<file path="config.mk">
export PLATFORM = asap7
export DESIGN_NAME = wb_fwd_tracker
export DESIGN_NICKNAME = d
export VERILOG_FILES = /design/src/rtl/wb_fwd_tracker.sv
export SDC_FILE = /design/constraint.sdc
export NUM_CORES = 1
export LEC_CHECK = 0
export ABC_AREA = 1
export BUFFER_PORTS_ARGS = -buffer_cell BUFx2_ASAP7_75t_R
export CAP_MARGIN = 20
export CORE_ASPECT_RATIO = 1.75
export CORE_MARGIN = 2
export CORE_UTILIZATION = 48
export CORNER = TC
export CTS_CLUSTER_DIAMETER = 40
export DETAILED_ROUTE_END_ITERATION = 10
export PLACE_DENSITY = 0.79
export REMOVE_ABC_BUFFERS = 1
export SLEW_MARGIN = 20
export SYNTH_ARGS = -nofsm -noshare
export SYNTH_HDL_FRONTEND = slang
export SYNTH_SLANG_ARGS = --single-unit
export TNS_END_PERCENT = 100
</file>
<file path="constraint.sdc">
# times in ps, capacitances in fF
create_clock -name clk -period 340 [get_ports clk]
set_input_delay 17 -clock clk [delete_from_list [all_inputs] [get_ports clk]]
set_output_delay 17 -clock clk [all_outputs]
set_load 2 [all_outputs]
</file>
<file path="src/rtl/wb_fwd_tracker.sv">
// wb_fwd_tracker: producer-side operand forwarding source for the 3-stage pipeline.
// Tracks the instruction leaving stage 3 (one entry) and supplies forwarded
// rs1/rs2 values for the stage-2 consumer. It stalls stage 2 while a load's
// data is outstanding.
//
// Ports:
//   clk, rst             clock, synchronous active-high reset
//   ex_inst/ex_valid     stage-3 instruction and its valid bit
//   ex_result            stage-3 result for non-load producers
//   mem_rdata/mem_valid  returning load data and its valid bit
//   flush                kill stage 3 and the tracked entry
//   dec_inst             stage-2 (consumer) instruction
//   rs1_hit/rs1_data     forwarded rs1 (combinational)
//   rs2_hit/rs2_data     forwarded rs2 (combinational)
//   stall                hold stages 1/2 (combinational)
//   stall_count          saturating count of stall cycles (registered)
module wb_fwd_tracker (
    input  logic        clk,
    input  logic        rst,
    input  logic [31:0] ex_inst,
    input  logic        ex_valid,
    input  logic [31:0] ex_result,
    input  logic [31:0] mem_rdata,
    input  logic        mem_valid,
    input  logic        flush,
    input  logic [31:0] dec_inst,
    output logic        rs1_hit,
    output logic [31:0] rs1_data,
    output logic        rs2_hit,
    output logic [31:0] rs2_data,
    output logic        stall,
    output logic [31:0] stall_count
);
    localparam int unsigned XLEN  = 32;
    localparam int unsigned REG_W = 5;
    localparam int unsigned N_SRC = 2;

    localparam logic [6:0] OPC_LOAD   = 7'b0000011;
    localparam logic [6:0] OPC_STORE  = 7'b0100011;
    localparam logic [6:0] OPC_BRANCH = 7'b1100011;
    localparam logic [6:0] OPC_LUI    = 7'b0110111;
    localparam logic [6:0] OPC_AUIPC  = 7'b0010111;
    localparam logic [6:0] OPC_JAL    = 7'b1101111;
    localparam logic [6:0] OPC_OP     = 7'b0110011;
    localparam logic [6:0] OPC_SYSTEM = 7'b1110011;

    typedef enum logic [1:0] {
        ST_EMPTY   = 2'd0,
        ST_READY   = 2'd1,
        ST_PENDING = 2'd2
    } ent_state_e;

    ent_state_e             state_q, state_d;
    logic [REG_W-1:0]       rd_q, rd_d;
    logic [XLEN-1:0]        data_q, data_d;
    logic [XLEN-1:0]        stall_count_q, stall_count_d;

    logic [6:0]             ex_opc;
    logic [REG_W-1:0]       ex_rd;
    logic                   ex_is_load;
    logic                   ex_live;
    logic [6:0]             dec_opc;
    logic [N_SRC-1:0]       src_used;
    logic [N_SRC-1:0][REG_W-1:0] src_idx;
    logic [N_SRC-1:0]       src_hit;
    logic [N_SRC-1:0]       src_stl;
    logic [N_SRC-1:0][XLEN-1:0]  src_data;
    logic                   advance;
    logic                   stall_raw;

    // Fields of the instruction words that no rule looks at.
    logic unused_inst_bits;
    assign unused_inst_bits = ^{ex_inst[31:12], dec_inst[31:25], dec_inst[13:7]};

    // Producer decode; a flushed stage-3 instruction is treated as absent.
    always_comb begin
        ex_opc     = ex_inst[6:0];
        ex_rd      = ex_inst[11:7];
        ex_is_load = (ex_opc == OPC_LOAD);
        ex_live    = ex_valid && !flush && (ex_opc != OPC_BRANCH)
                     && (ex_opc != OPC_STORE) && (ex_rd != '0);
    end

    // Consumer decode.
    always_comb begin
        dec_opc    = dec_inst[6:0];
        src_idx[0] = dec_inst[19:15];
        src_idx[1] = dec_inst[24:20];
        unique case (dec_opc)
            OPC_LUI, OPC_AUIPC, OPC_JAL: src_used[0] = 1'b0;
            OPC_SYSTEM:                  src_used[0] = !dec_inst[14];
            default:                     src_used[0] = 1'b1;
        endcase
        src_used[1] = (dec_opc == OPC_OP) || (dec_opc == OPC_BRANCH)
                      || (dec_opc == OPC_STORE);
    end

    // A pending load blocks the entry from being overwritten.
    assign advance = !((state_q == ST_PENDING) && !mem_valid);

    // Per-operand source selection: stage 3 beats the entry.
    always_comb begin
        for (int i = 0; i < N_SRC; i++) begin
            src_hit[i]  = 1'b0;
            src_stl[i]  = 1'b0;
            src_data[i] = '0;
            if (src_used[i] && (src_idx[i] != '0)) begin
                if (ex_live && (ex_rd == src_idx[i])) begin
                    if (ex_is_load) begin
                        src_stl[i] = 1'b1;
                    end else begin
                        src_hit[i]  = 1'b1;
                        src_data[i] = ex_result;
                    end
                end else if ((state_q != ST_EMPTY) && (rd_q == src_idx[i])) begin
                    if (state_q == ST_READY) begin
                        src_hit[i]  = 1'b1;
                        src_data[i] = data_q;
                    end else if (mem_valid) begin
                        src_hit[i]  = 1'b1;
                        src_data[i] = mem_rdata;
                    end else begin
                        src_stl[i] = 1'b1;
                    end
                end
            end
        end
    end

    // Outputs are held quiet while reset is asserted.
    always_comb begin
        stall_raw = (|src_stl) || !advance;
        rs1_hit   = !rst && src_hit[0];
        rs2_hit   = !rst && src_hit[1];
        rs1_data  = rst ? '0 : src_data[0];
        rs2_data  = rst ? '0 : src_data[1];
        stall     = !rst && stall_raw;
    end

    // Entry and stall counter next state.
    always_comb begin
        state_d       = state_q;
        rd_d          = rd_q;
        data_d        = data_q;
        stall_count_d = stall_count_q;
        if (flush) begin
            state_d = ST_EMPTY;
        end else if (advance) begin
            if (ex_live) begin
                rd_d = ex_rd;
                if (ex_is_load) begin
                    state_d = ST_PENDING;
                end else begin
                    state_d = ST_READY;
                    data_d  = ex_result;
                end
            end else begin
                state_d = ST_EMPTY;
            end
        end
        if (stall && (stall_count_q != '1)) begin
            stall_count_d = stall_count_q + XLEN'(1);
        end
    end

    always_ff @(posedge clk) begin
        if (rst) begin
            state_q       <= ST_EMPTY;
            rd_q          <= '0;
            data_q        <= '0;
            stall_count_q <= '0;
        end else begin
            state_q       <= state_d;
            rd_q          <= rd_d;
            data_q        <= data_d;
            stall_count_q <= stall_count_d;
        end
    end

    assign stall_count = stall_count_q;

endmodule

</file>
==> summary.md <==
| Metric | Value |
|---|---|
| Outcome | complete, but fails checks |
| Failing checks | negative setup slack |
| Logic pwr share | 21.8% |
| Share of total power in sequential cells | 43.5% |
| Critical Path RT | 323 ps |
| Die area | between 300 and 400 sq um |
| Ys async rst share | 0% |
| RSZ-0062 raised after global routing | yes |
| Fin crit period | around 360 ps |
| Top cell type's share of synthesized area | 22.1% |
| Fraction of layout instances using a drive strength above 1 | 53.6% |
| NumNets Final | 1,160 |
| Initial Util | between 40% and 50% |
| Clock Power Share | 34.6% |
| Post-synthesis sequential area ratio | 22.1% |
| All-Layer GR Usage | between 10% and 20% |
| Arr. time, crit path | 340 ps |
| Ant diodes | 0 |
| Reg clk slew, reported paths | 26 ps |
| Peak VDD IR | 2.74 mV |
| Setup ws final | -17.4 ps |
| Cells after Synth | 800 |
| R2r worst-path depth | 12 |
| Hold Crit Class | input pin to flop |
| Crit-path max FO | 13 |
| Synth-to-layout area growth | 31.2% |
| Worst rel slew slack | between 50% and 60% |
| Startpoint class of the critical path | flop |
| Routed len/inst | around 2.5 um |
| Routability cong. | 0.556 |
| Main synth FF type | DFFHQNx1 |
| Sw power | ~0.16 mW |
| Worst skew pair latency | 65 ps |
| Worst slew pin tran | 135 ps |
| Final HPWL DP | 2120 um |
| Vias per cell | slightly above 7 |
| First-pass GRT wire length | around 4200 um |
| Total grt overflow | 0 |
| Iter 0 DRT Violations | 176 |
| Avg Inst Size Synth | roughly 0.12 sq um |
| Critical path class | flop to output port |
| Sw Ratio | 26.8% |
| Syn Std Cell Area | 93.6 sq um |
| Die height | about 22 um |
| P_int | 0.438 mW |
| Register bit total from synthesis | 71 |
| Leakage | between 100 and 150 nW |
| Vias in the first global route | 7,929 |
| DR DRC count | 0 |
| M3 WL | 1510 um |
| Cell taking the most area after synthesis | DFFHQNx1 |
| Vias | 8,483 |
| Clock skew | 4.73 ps |
| CTS Buffer Depth | 2 |
| Row cnt | 67 |
| Clock sinks | 71 |
| Netlist cell types | 30 |
| Max Cap Violations | 0 |
| Placement Setup Slack | 7.48 ps |
| Total routed wirelength | 2870 um |
| Initial DRT Pass Iterations | 4 |
| Slew Limit Fails | 0 |
| Crit. End Element | output port |
| Port bufs | 197 |
| Detail Route M4 WL | 361 um |
| Fmax | 2800 MHz |
| M2 wire length | ~810 um |
| Fin util | between 60% and 70% |
| # IOs | 232 |
| Final Hold Vio Count | 0 |
| Hold Path Stages | 3 |
| Root Buffer | BUFx4 |
| Final setup violation count | 93 |
| Largest net degree at the start of global routing | 36 |
| Cts bufs inserted | 9 |
| Yosys warns | 1 |
| CORE AREA | 190 sq um |
| Die X | 14.6 um |
| P per Cell Area | between 4000 and 5000 nW/um^2 |
| Ranking of synthesized cells by area | DFFHQNx1 22%, OA211x2 12%, AO21x1 9.4% |
| CTS tree | built |
| Final ANT Viol Nets | 0 |
| H-tree levels | 3 |
| Tcrit/Tclk final | 105% |
## stage by stage
| stage | cell area [sq um] | hold WS, ps | cells | power [mW] | setup TNS [ps] |
|---|---|---|---|---|---|
| after floorplan | 88.6 | 11.7 | 739 | 0.350 | -17186 |
| after global placement | 112 | 49.6 | 1117 | 0.391 | 0 |
| after detailed placement | 112 | 49.9 | 1117 | 0.392 | 0 |
| after CTS | 121 | 0.736 | 1159 | 0.599 | -712 |
| after global routing | 123 | 0.222 | 1166 | 0.613 | -1919 |
| final | 123 | 3.17 | 1166 | 0.598 | -851 |
## synth_stat cells, types with 3 or more instances
master,n
AND2x2,37
NOR3x1,7
NOR2x1,33
NAND2x2,27
OAI21x1,29
AND4x1,5
BUFx2,58
AOI21x1,27
DFFHQNx1,71
NAND2x1,31
AO21x1,101
XNOR2x2,8
AND2x4,3
AND3x1,55
NAND3x1,6
OR3x1,35
XOR2x2,40
NOR2x2,17
BUFx12f,3
AO31x2,8
INVx2,7
OR4x1,3
INVx1,83
OA211x2,100
## placed cells by master, fill, tap and decap left out, drive strengths merged
cell	count
BUF	291
AO21	101
OA211	100
INV	93
DFFHQN	71
NAND2	58
AND3	56
NOR2	50
XOR2	40
AND2	40
OR3	35
OAI21	29
AOI21	27
XNOR2	8
AO31	8
NOR3	7
NAND3	7
AND4	5
OR4	3
OA21	1
AND5	1
OAI22	1
## layout make-up
type | instances | area (sq um)
Clock inverter | 2 | 0.190
Sequential cell | 71 | 20.7
Clock buffer | 14 | 1.95
Multi-Input combinational cell | 577 | 64.1
Tap cell | 134 | 3.91
Timing Repair Buffer | 277 | 27.8
Fill cell | 1011 | 66.6
Inverter | 91 | 4.24
## state kept, by name, indices dropped and copies added, names as in the netlist
name / count
rd_q: 5
state_q: 2
data_q: 32
stall_count: 32
## critical path: stages (launching register included)
cell	delay, ps
DFFHQNx1	66
XOR2x2	34
AND3x1	16
NAND2x1	23
INVx2	22
BUFx6f	27
AO21x1	24
OA211x2	38
BUFx6f	19
## final timing paths
kind | to | slack (ps) | from
max reg2reg | stall_count[23] | -10 | rd_q[1]
min reg2reg | stall_count[31] | 63 | stall_count[31]
min | data_q[9] | 3 | ex_result[9]
max | rs1_data[20] | -17 | rd_q[4]
## routing by layer
layer | track usage, % | vias up | part of all wire, %
M7 | 0 | - | 0
M6 | 0 | 0 | 0.10
M5 | 4.65 | 2 | 6.9
M4 | 4.98 | 149 | 13
M3 | 22.5 | 625 | 52
M2 | 17.1 | 4503 | 28
M1 | - | 3204 | -
## repair_timing
item                       4_1_cts  5_1_grt
hold endpoints to repair         7        0
gates resized for setup        166       22
pin swaps                       12       44
setup buffers                   12        3
gates cloned                     7        4
setup endpoints to repair       66       98
hold buffers                     7        0
## power by group through the flow
stage	logic [mW]	registers, mW	clock network, mW
3_3_place_gp	0.120	0.271	0
6_report	0.131	0.260	0.207
3_5_place_dp	0.121	0.271	0
4_1_cts	0.129	0.260	0.210
5_1_grt	0.135	0.260	0.217
2_1_floorplan	0.0801	0.270	0
## cell families (layout without fill, tap and decap cells)
logic type	count (synthesis)	in the layout	synth area share (%)
compound gates	267	267	31.1
simple gates	262	262	28.8
buf+inv	152	384	9.75
flops	71	71	22.1
xor+xnor	48	48	8.22
(Power assumes the default switching activity.)
